<file path="src/rtl/ps2_device_tx.sv">
// PS/2 device-side transmitter: byte FIFO feeding an 11-bit frame
// serialiser that drives ps2_clk/ps2_data like a keyboard.
module ps2_device_tx #(
  parameter int unsigned HALF_PERIOD = 4,
  parameter int unsigned GAP_CYCLES  = 8,
  parameter int unsigned FIFO_DEPTH  = 4
) (
  input  logic       clk,
  input  logic       resetn,
  input  logic       tx_valid,
  input  logic [7:0] tx_data,
  output logic       tx_ready,
  input  logic       host_inhibit,
  output logic       ps2_clk,
  output logic       ps2_data,
  output logic       busy,
  output logic       frame_done
);

  localparam int unsigned FIFO_AW = $clog2(FIFO_DEPTH);
  localparam int unsigned MAXC =
    (HALF_PERIOD > GAP_CYCLES) ? HALF_PERIOD : GAP_CYCLES;
  localparam int unsigned CW = $clog2(MAXC + 1);

  typedef enum logic [1:0] {
    S_IDLE,
    S_HIGH,
    S_LOW,
    S_GAP
  } state_t;

  logic [7:0]         mem [FIFO_DEPTH];
  logic [FIFO_AW-1:0] wr_ptr;
  logic [FIFO_AW-1:0] rd_ptr;
  logic [FIFO_AW:0]   count;
  logic               full;
  logic               empty;
  logic               push;
  logic               pop;

  state_t      state_q;
  state_t      state_d;
  logic [CW-1:0] cnt_q;
  logic [CW-1:0] cnt_d;
  logic [3:0]  bit_q;
  logic [3:0]  bit_d;
  logic [10:0] frame_q;
  logic [10:0] frame_d;
  logic [7:0]  head;
  logic        start;
  logic        clk_d;
  logic        data_d;
  logic        done_d;

  assign full     = (count == (FIFO_AW+1)'(FIFO_DEPTH));
  assign empty    = (count == '0);
  assign tx_ready = !full;
  assign push     = tx_valid && !full;
  assign head     = mem[rd_ptr];
  assign busy     = (state_q != S_IDLE);

  always_ff @(posedge clk) begin
    if (push) begin
      mem[wr_ptr] <= tx_data;
    end
  end

  always_ff @(posedge clk) begin
    if (!resetn) begin
      wr_ptr <= '0;
      rd_ptr <= '0;
      count  <= '0;
    end else begin
      if (push) begin
        wr_ptr <= wr_ptr + FIFO_AW'(1);
      end
      if (pop) begin
        rd_ptr <= rd_ptr + FIFO_AW'(1);
      end
      unique case (1'b1)
        push && !pop: count <= count + (FIFO_AW+1)'(1);
        pop && !push: count <= count - (FIFO_AW+1)'(1);
        default:      count <= count;
      endcase
    end
  end

  // State register; line outputs are registered from next-state values
  always_ff @(posedge clk) begin
    if (!resetn) begin
      state_q    <= S_IDLE;
      cnt_q      <= '0;
      bit_q      <= '0;
      frame_q    <= '1;
      ps2_clk    <= 1'b1;
      ps2_data   <= 1'b1;
      frame_done <= 1'b0;
    end else begin
      state_q    <= state_d;
      cnt_q      <= cnt_d;
      bit_q      <= bit_d;
      frame_q    <= frame_d;
      ps2_clk    <= clk_d;
      ps2_data   <= data_d;
      frame_done <= done_d;
    end
  end

  always_comb begin
    state_d = state_q;
    cnt_d   = cnt_q;
    bit_d   = bit_q;
    start   = 1'b0;
    pop     = 1'b0;
    unique case (state_q)
      S_IDLE: begin
        if (!empty && !host_inhibit) begin
          start   = 1'b1;
          state_d = S_HIGH;
          bit_d   = '0;
          cnt_d   = '0;
        end
      end
      S_HIGH: begin
        if (host_inhibit) begin
          state_d = S_IDLE;
          cnt_d   = '0;
        end else if (cnt_q == CW'(HALF_PERIOD - 1)) begin
          state_d = S_LOW;
          cnt_d   = '0;
        end else begin
          cnt_d = cnt_q + CW'(1);
        end
      end
      S_LOW: begin
        if (host_inhibit) begin
          state_d = S_IDLE;
          cnt_d   = '0;
        end else if (cnt_q == CW'(HALF_PERIOD - 1)) begin
          cnt_d = '0;
          if (bit_q < 4'd10) begin
            bit_d   = bit_q + 4'd1;
            state_d = S_HIGH;
          end else begin
            pop     = 1'b1;
            state_d = S_GAP;
          end
        end else begin
          cnt_d = cnt_q + CW'(1);
        end
      end
      S_GAP: begin
        // Expiry acts as the IDLE decision so the gap is exactly GAP_CYCLES
        if (cnt_q == CW'(GAP_CYCLES - 1)) begin
          cnt_d = '0;
          if (!empty && !host_inhibit) begin
            start   = 1'b1;
            state_d = S_HIGH;
            bit_d   = '0;
          end else begin
            state_d = S_IDLE;
          end
        end else begin
          cnt_d = cnt_q + CW'(1);
        end
      end
      default: begin
        state_d = S_IDLE;
        cnt_d   = '0;
      end
    endcase
  end

  always_comb begin
    frame_d = start ? {1'b1, ~^head, head, 1'b0} : frame_q;
    clk_d   = (state_d != S_LOW);
    data_d  = 1'b1;
    if (state_d == S_HIGH || state_d == S_LOW) begin
      data_d = frame_d[bit_d];
    end
    done_d = pop;
  end

endmodule
</file>
<file path="config.mk">
export PLATFORM = ihp-sg13g2
export DESIGN_NAME = ps2_device_tx
export DESIGN_NICKNAME = d
export VERILOG_FILES = /design/src/rtl/ps2_device_tx.sv
export SDC_FILE = /design/constraint.sdc
export NUM_CORES = 1
export LEC_CHECK = 0
export BUFFER_PORTS_ARGS = -buffer_cell sg13g2_buf_1
export CORE_MARGIN = 25
export CORE_UTILIZATION = 30
export DETAILED_ROUTE_END_ITERATION = 12
export GPL_ROUTABILITY_DRIVEN = 0
export GPL_TIMING_DRIVEN = 0
export MAX_ROUTING_LAYER = Metal4
export PLACE_DENSITY = 0.46
export SKIP_CTS_REPAIR_TIMING = 1
export SLEW_MARGIN = 15
export SYNTH_ARGS = -nofsm -noshare
export SYNTH_HDL_FRONTEND = slang
export SYNTH_SLANG_ARGS = --single-unit
</file>
<file path="constraint.sdc">
create_clock -name clk -period 2.2 [get_ports clk]
set_clock_uncertainty 0.1 [all_clocks]
set_input_delay 0.22 -clock clk [delete_from_list [all_inputs] [get_ports clk]]
set_output_delay 0.22 -clock clk [all_outputs]
set_load 0.01 [all_outputs]
</file>
==> results of run 1 <==
## power breakdown
part	switching [mW]	internal [mW]
combinational	0.148	0.208
clock	0.447	1.11
sequential	0.0765	1.89
total	0.671	3.20
## synth_stat cells (2+ instances only)
cell | count | area share (%)
inv_1 | 8 | 0.74
nand2b_1 | 9 | 1.4
a21oi_1 | 17 | 2.6
and2_1 | 3 | 0.46
xnor2_1 | 12 | 2.9
nand2_1 | 25 | 3.1
nand3_1 | 17 | 2.6
nor2_1 | 22 | 2.7
a21o_1 | 5 | 1.1
nand4_1 | 2 | 0.37
mux2_1 | 39 | 12
buf_1 | 11 | 1.4
or2_1 | 5 | 0.77
nor3_2 | 2 | 0.55
xor2_1 | 5 | 1.2
or3_1 | 2 | 0.43
dfrbpq_1 | 65 | 54
mux4_1 | 9 | 5.8
buf_2 | 2 | 0.31
nor4_2 | 2 | 0.74
nand3b_1 | 5 | 1.1
nor2b_1 | 3 | 0.46
o21ai_1 | 11 | 1.7
nor3_1 | 3 | 0.46
## how the worst max path moves through the flow
stage,from,endpoint,depth (start not counted)
after floorplan,cnt_q[0],ps2_data,8
after global placement,cnt_q[0],ps2_data,8
final,state_q[0],ps2_data,10
after global routing,state_q[0],ps2_data,10
after CTS,state_q[0],ps2_data,10
after detailed placement,state_q[0],ps2_data,10
## worst reg2reg max path: stages, from the launching register on
cell      delay (ns)
dfrbpq_1        0.17
buf_2           0.08
buf_1           0.14
nand2b_1        0.17
nor4_2          0.16
nand2_1         0.10
xnor2_1         0.31
nand3_1         0.17
a21o_1          0.14
o21ai_1         0.09
a21o_1          0.13
## area by class of cell
type / instances / area share, %
flip-flops and latches: 65 / 43.1
multi-input cells: 204 / 34.9
clock buffers: 17 / 10.1
tie cells: 65 / 6.39
repair buffers: 25 / 2.46
plain buffers: 13 / 1.33
clock inverters: 15 / 1.11
inverters: 8 / 0.590
## cell families (layout without fill, tap and decap cells)
group,Yosys count,after routing
multiplexers,48,48
buffers and inverters,21,78
AND/OR/NAND/NOR,104,104
AO/OA/AOI/OAI,35,35
flip-flops,65,65
other,1,65
XOR/XNOR,17,17
## per-layer routing
layer   wire length [um]  GRT usage [%]  up-vias
Metal5                 0              -        -
Metal2              5240           9.01      999
Metal1                 -              -     1237
Metal3              4250           6.42       11
Metal4                37              0        0
## per-stage QoR
stage | hold WS (ns) | instance area [um^2] | power (mW)
after global routing | 0.0450 | 7390 | 4.04
final | 0.0579 | 7390 | 3.88
after detailed placement | 0.206 | 6560 | 2.34
after floorplan | 0.188 | 6370 | 2.25
after global placement | 0.203 | 6480 | 2.33
after CTS | 0.0473 | 7390 | 3.92
## flip-flops by register name, summed over array words and instances, names as in the netlist, named ones only
signal,count
bit_q,4
state_q,2
mem,32
rd_ptr,2
wr_ptr,2
cnt_q,4
frame_done,1
count,3
ps2_data,1
frame_q,11
ps2_clk,1
==> impl_metrics.csv, run 1 <==
group,metric,value,unit
run_status,outcome,"finished, violations left",
run_status,failed_checks,"fanout limit",
global_routing,grt_start_max_net_pins,17,
die,die_h,190,um
route,drc,0,
placement,place_ws,0.315,ns
placement,numPortBuffers,15,
finish,final_core_utilization,38.9,%
clock_network,cts_num_sinks,65,
critical_path,path_class,"register to register",
critical_path,crit_top_cell,"a21o_1",
clock_network,clock_path_buffers,2,
finish,register_area,3180,um^2
die,initial_core_util,31.1,%
critical_path,endpoint_kind,"register",
die,die_area,36200,um^2
global_routing,grtUsageTotal,5.25,%
global_routing,grt_pass1_wl,15.3,mm
clock_network,cts_made_buffers,17,
die,num_io_pins,17,
finish,area_delta_synth_final,25.0,%
finish,n_antenna_cell,0,
finish,final_nets,411,
synth,synth_cells,291,
timing,setup_viol,0,
min_path,min_from,"resetn",
flow_run,cap_violations,0,
pwr,max-vdd-ir-drop,6.19,mV
min_path,worst_hold_path_type,"input port to register",
route,wl_per_cell,23.1,um
synth,dominantRegCellSynth,"dfrbpq_1",
pwr,power_density,525,nW/um^2
critical_path,cpPeakStageDelay,0.31,ns
global_routing,grt-ovfl-total,0,
synth,ys_seq_elements,65,
timing,setup_slack,0.320,ns
route,first_pass_iters,4,
die,core,19000,um^2
timing,fin_crit,1.88,ns
placement,dp_hpwl,6.81,mm
synth,synth_comb_area_leader,"multiplexers",
critical_path,r2r_cells,10,
timing,tns,0,ns
timing,relSlewSlack,79.0,%
timing,fmax,532,MHz
clock_network,cts_tree,"built",
global_routing,grt_pass1_vias,2419,
critical_path,crit_buf_inv,2,
synth,synth_area,5910,um^2
synth,synth_compound_area_share,5.80,%
route,routed_via_density,5.45,
critical_path,crit_family,"simple AND/OR/NAND/NOR gates",
critical_path,r2r-end,"ps2_data",
min_path,hold_path_end,"state_q[0]",
route,drt_iter0_drc,72,
pwr,leakage,764,nW
synth,synthMuxAreaShare,17.8,%
timing,fin_crit_sh,85.4,%
route,num_vias,2247,
critical_path,reg2reg_from,"state_q[0]",
finish,drive_gt1_share,6.31,%
timing,drv_slew,0,
timing,rsz0062_at_grt,"false",
finish,layout.cells.non_filler,412,
global_routing,antenna_found_initial,0,
clock_network,clkTransAtPathRegs,0.03,ns
clock_network,cts.htree.levels,4,
clock_network,clock-root-buffer,"buf_8",
critical_path,crit_fanout,8,
synth,ys_seq_area_share,53.9,%
synth,ys_warn_count,1,
die,num_tap_cells,0,
finish,n_fill_cell,1197,
synth,synth-xor-area-share,4.18,%
synth,ys_types,31,
critical_path,required,2.28,ns
die,row_count,36,
critical_path,r2r_setup_slack,0.32,ns
synth,yosys.area_share.simple,15.8,%
die,dieWidth,190,um
finish,final_cell_mix,"dfrbpq_1 (65), tiehi (65), mux2_1 (39)",
route,drtAntennaViolNets,0,
clock_network,clkLatencyLatePin,0.29,ns
timing,worstMarginPinSlew,0.528,ns
placement,place_inst,380,
timing,fanout_violations,1,
critical_path,start_kind,"register",
critical_path,cp_data_arrival_time,1.96,ns
finish,multi_input_area,2580,um^2
critical_path,cp_slowest_cell,"xnor2_1",
min_path,holdPathStages,2,
timing,hold_viol_final,0,
synth,syn_avg_cell_area,20.3,um^2
route,drt_wl_total,9.53,mm
critical_path,crit_chain,"buf_2, buf_1, nand2b_1, nor4_2, nand2_1, xnor2_1, nand3_1, a21o_1, o21ai_1, a21o_1",
(Power assumes the default switching activity.)
==> run 2: changes to the inputs <==
--- a/config.mk
+++ b/config.mk
@@ -6,13 +6,16 @@
 export NUM_CORES = 1
 export LEC_CHECK = 0
 export BUFFER_PORTS_ARGS = -buffer_cell sg13g2_buf_1
+export CAP_MARGIN = 0
+export CELL_PAD_IN_SITES_DETAIL_PLACEMENT = 2
+export CELL_PAD_IN_SITES_GLOBAL_PLACEMENT = 2
 export CORE_MARGIN = 25
 export CORE_UTILIZATION = 30
 export DETAILED_ROUTE_END_ITERATION = 12
 export GPL_ROUTABILITY_DRIVEN = 0
 export GPL_TIMING_DRIVEN = 0
 export MAX_ROUTING_LAYER = Metal4
-export PLACE_DENSITY = 0.46
+export PLACE_DENSITY = 0.66
 export SKIP_CTS_REPAIR_TIMING = 1
 export SLEW_MARGIN = 15
 export SYNTH_ARGS = -nofsm -noshare
==> impl_metrics.csv, run 2 (same netlist as run 1, synthesis figures left out) <==
group,metric,value,unit
critical_path,endpoint_kind,"register",
pwr,leakage,758,nW
timing,fin_crit,1.91,ns
clock_network,cts_tree,"built",
clock_network,cts.htree.levels,4,
pwr,power_density,527,nW/um^2
critical_path,r2r_setup_slack,0.29,ns
route,drt_wl_total,10.5,mm
finish,area_delta_synth_final,25.0,%
global_routing,antenna_found_initial,0,
placement,dpl_cell_area,6560,um^2
critical_path,cpPeakStageDelay,0.32,ns
route,drc,0,
timing,hold_viol_final,0,
finish,layout.cells.non_filler,412,
critical_path,path_class,"register to register",
die,die_h,190,um
clock_network,clkLatencyLatePin,0.30,ns
route,drt_iter0_drc,83,
timing,tns,0,ns
timing,rsz0062_at_grt,"false",
timing,worstMarginPinSlew,0.466,ns
pwr,fin_total_pwr,3.89,mW
global_routing,grt_pass1_vias,2580,
clock_network,clock-root-buffer,"buf_8",
timing,fin_crit_sh,86.7,%
route,wl_metal2,6.07,mm
critical_path,critPathCapture,"ps2_data",
die,num_tap_cells,0,
timing,relSlewSlack,81.4,%
clock_network,cts_made_buffers,17,
timing,fanout_violations,1,
critical_path,r2r-end,"ps2_data",
critical_path,cp-startpoint,"state_q[0]",
critical_path,crit_top_cell,"o21ai_1",
critical_path,cp_slowest_cell,"xnor2_1",
timing,whs,0.0620,ns
timing,drv_slew,0,
route,num_vias,2250,
critical_path,cp_data_arrival_time,1.99,ns
run_status,failed_checks,"fanout limit",
critical_path,crit_fanout,8,
die,initial_core_util,31.1,%
finish,fin_area,7390,um^2
die,num_io_pins,17,
clock_network,clock_path_buffers,2,
clock_network,cts_num_sinks,65,
route,routed_via_density,5.46,
placement,place_inst,380,
critical_path,start_kind,"register",
finish,n_antenna_cell,0,
finish,top_register,"mem",
finish,final_core_utilization,38.9,%
timing,fmax,524,MHz
critical_path,required,2.28,ns
route,routed-wl-metal4,28,um
die,die_area,36200,um^2
finish,reg_top3,"mem (32), frame_q (11)",
placement,numPortBuffers,15,
finish,drive_gt1_share,6.31,%
pwr,max-vdd-ir-drop,5.77,mV
route,wl_per_cell,25.5,um
finish,n_fill_cell,1258,
route,wl_metal3,4.43,mm
min_path,worst_hold_path_type,"input port to register",
flow_run,cap_violations,0,
die,core,19000,um^2
finish,final_nets,411,
finish,final_cell_mix,"dfrbpq_1 (65), tiehi (65), mux2_1 (39)",
clock_network,clkTransAtPathRegs,0.03,ns
critical_path,crit_chain,"buf_2, buf_1, nand2b_1, nor4_2, nand2_1, xnor2_1, mux2_1, o21ai_1, o21ai_1, a21o_1",
die,dieWidth,190,um
timing,setup_viol,0,
finish,largest_reg_flops,32,
global_routing,grt_start_max_net_pins,17,
critical_path,reg2reg_from,"state_q[0]",
critical_path,r2r_cells,10,
route,first_pass_iters,4,
run_status,outcome,"finished, violations left",
placement,dp_hpwl,7.58,mm
route,drtAntennaViolNets,0,
global_routing,grt_pass1_wl,16.8,mm
die,row_count,36,
placement,place_ws,0.264,ns
timing,setup_slack,0.292,ns
global_routing,grt-ovfl-total,0,
global_routing,grtUsageTotal,5.79,%
run 2: cell counts in the layout (fill, tap and decap cells not counted):
Identical to the previous run, type by type.
run 2: worst min path at each step:
| stage | slack (ns) | depth (start not counted) | from | end |
|---|---|---|---|---|
| CTS | 0.04 | 2 | tx_data[4] | mem[2][4] |
| finish | 0.06 | 2 | tx_data[4] | mem[2][4] |
| global placement | 0.20 | 1 | frame_q[0] | frame_q[0] |
| global route | 0.04 | 2 | resetn | bit_q[1] |
| floorplan | 0.19 | 2 | cnt_q[2] | cnt_q[2] |
| detailed placement | 0.21 | 1 | frame_q[0] | frame_q[0] |
run 2: area by class of cell:
cell class / instances / area, um^2 / share of cell area, %
buffer: 13 / 98.0 / 1.33
clock buffer: 17 / 749 / 10.1
clock inverter: 15 / 81.6 / 1.11
inverter: 8 / 43.5 / 0.590
multi-input combinational: 204 / 2580 / 34.9
sequential: 65 / 3180 / 43.1
tie: 65 / 472 / 6.39
timing repair buffer: 25 / 181 / 2.46
run 2: report_power, final:
group / switching (mW) / total [mW] / internal, mW
clock network: 0.451 / 1.56 / 1.11
registers: 0.0806 / 1.97 / 1.89
logic: 0.157 / 0.365 / 0.208
total: 0.688 / 3.89 / 3.20
run 2: metal layers:
layer | vias up | track usage [%] | part of all wire, %
Metal5 | - | - | 0
Metal4 | 0 | 0 | 0.27
Metal3 | 6 | 6.47 | 42
Metal2 | 1004 | 10.7 | 58
Metal1 | 1240 | - | -
run 2: worst max-delay path: cells and delay by family (launching register included):
family / cells / cell delay, ns
multiplexers: 1 / 0.25
AND/OR/NAND/NOR: 3 / 0.45
AO/OA/AOI/OAI: 3 / 0.30
XOR/XNOR: 1 / 0.32
buffers and inverters: 2 / 0.22
flip-flops: 1 / 0.17
==> run 3: changes to the inputs <==
--- a/config.mk
+++ b/config.mk
@@ -15,7 +15,7 @@
 export GPL_ROUTABILITY_DRIVEN = 0
 export GPL_TIMING_DRIVEN = 0
 export MAX_ROUTING_LAYER = Metal4
-export PLACE_DENSITY = 0.66
+export PLACE_DENSITY = 0.59
 export SKIP_CTS_REPAIR_TIMING = 1
 export SLEW_MARGIN = 15
 export SYNTH_ARGS = -nofsm -noshare
==> impl_metrics.csv, run 3 (same netlist as run 1, synthesis figures left out) <==
group,metric,value,unit
timing,relSlewSlack,81.4,%
timing,fin_crit_sh,86.1,%
critical_path,cp_data_arrival_time,1.97,ns
finish,final_nets,411,
min_path,min_from,"resetn",
pwr,p_switching,0.696,mW
global_routing,use_metal3,6.89,%
timing,fin_crit,1.89,ns
timing,setup_viol,0,
run_status,failed_checks,"fanout limit",
global_routing,top_usage_layer,"Metal2",
critical_path,start_kind,"register",
timing,tns,0,ns
clock_network,clock_path_buffers,2,
die,die_area,36200,um^2
clock_network,cts_tree,"built",
placement,numPortBuffers,15,
timing,fmax,528,MHz
finish,final_core_utilization,38.9,%
timing,whs,0.0485,ns
global_routing,grtUsagemetal2,10.7,%
die,initial_core_util,31.1,%
flow_run,cap_violations,0,
global_routing,grtUsageTotal,5.95,%
timing,drv_slew,0,
pwr,seqPwrFrac,50.5,%
timing,fanout_violations,1,
clock_network,clock-root-buffer,"buf_8",
min_path,worst_hold_path_type,"input port to register",
critical_path,cp-startpoint,"state_q[0]",
route,num_vias,2265,
pwr,max-vdd-ir-drop,5.34,mV
pwr,combPwrFrac,9.3,%
clock_network,cts_made_buffers,17,
global_routing,grt_pass1_vias,2581,
die,core,19000,um^2
finish,drive_gt1_share,6.31,%
route,routed_via_density,5.50,
route,first_pass_iters,4,
critical_path,crit_fanout,8,
pwr,power_density,528,nW/um^2
route,drc,0,
die,num_io_pins,17,
critical_path,required,2.28,ns
global_routing,grt_start_max_net_pins,17,
critical_path,endpoint_kind,"register",
die,die_h,190,um
die,dieWidth,190,um
pwr,leakage,754,nW
pwr,internal_power,3.20,mW
finish,n_antenna_cell,0,
clock_network,cts_num_sinks,65,
finish,n_fill_cell,1270,
finish,area_delta_synth_final,25.0,%
route,drt_wl_total,10.8,mm
timing,worstMarginPinSlew,0.468,ns
critical_path,path_class,"register to register",
clock_network,clkTransAtPathRegs,0.03,ns
placement,dp_hpwl,7.86,mm
critical_path,reg2reg_from,"state_q[0]",
pwr,switching_share,17.9,%
die,row_count,36,
global_routing,grt-ovfl-total,0,
die,num_tap_cells,0,
clock_network,clkLatencyLatePin,0.29,ns
finish,final_cell_mix,"dfrbpq_1 (65), tiehi (65), mux2_1 (39)",
pwr,fin_total_pwr,3.90,mW
route,drt_iter0_drc,98,
timing,hold_viol_final,0,
run_status,outcome,"finished, violations left",
global_routing,metal4_usage,0,%
finish,reg_top3,"mem (32), frame_q (11)",
finish,top_register,"mem",
route,wl_per_cell,26.2,um
pwr,clkPwrFrac,40.2,%
timing,rsz0062_at_grt,"false",
global_routing,antenna_found_initial,0,
route,drtAntennaViolNets,0,
finish,largest_reg_flops,32,
clock_network,cts.htree.levels,4,
global_routing,grt_pass1_wl,17.2,mm
==> run 3: routing by layer <==
metal	wire [um]	up-vias	part of all wire, %
Metal1	-	1244	-
Metal2	6030	1007	56
Metal3	4700	14	44
Metal4	63	0	0.58
Metal5	0	-	0
==> run 3: cell type report <==
class                           instances  area (um^2)  share of cell area [%]
Sequential cell                        65         3180                    43.1
Multi-Input combinational cell        204         2580                    34.9
Clock buffer                           17          749                    10.1
Tie cell                               65          472                    6.39
Timing Repair Buffer                   25          181                    2.46
Buffer                                 13         98.0                    1.33
Clock inverter                         15         81.6                    1.11
Inverter                                8         43.5                   0.590
==> run 3: worst paths after layout <==
path                      to  cells after the start  slack (ns)
setup / recovery    ps2_data                     10        0.31
hold / removal    state_q[0]                      2        0.05
setup reg to reg    ps2_data                     10        0.31
hold reg to reg   frame_q[5]                      2        0.21
==> run 3: power groups by stage <==
stage / logic [mW] / registers [mW] / clock network [mW]
2_1_floorplan: 0.294 / 1.95 / 0
3_3_place_gp: 0.357 / 1.98 / 0
3_5_place_dp: 0.369 / 1.99 / 0
4_1_cts: 0.374 / 1.97 / 1.61
5_1_grt: 0.410 / 1.99 / 1.66
6_report: 0.362 / 1.97 / 1.57
==> run 3: metrics by stage <==
step	worst slack, ns	std cells	area (um^2)
CTS	0.274	412	7390
global route	0.128	412	7390
global placement	0.304	370	6480
detailed placement	0.296	380	6560
floorplan	0.631	355	6370
finish	0.306	412	7390
==> run 3: worst max-delay path, cell delays in order (launching register included) <==
cell,delay (ns)
dfrbpq_1,0.17
buf_2,0.08
buf_1,0.14
nand2b_1,0.17
nor4_2,0.17
nand2_1,0.11
xnor2_1,0.31
mux2_1,0.24
a21oi_1,0.09
o21ai_1,0.08
a21o_1,0.11
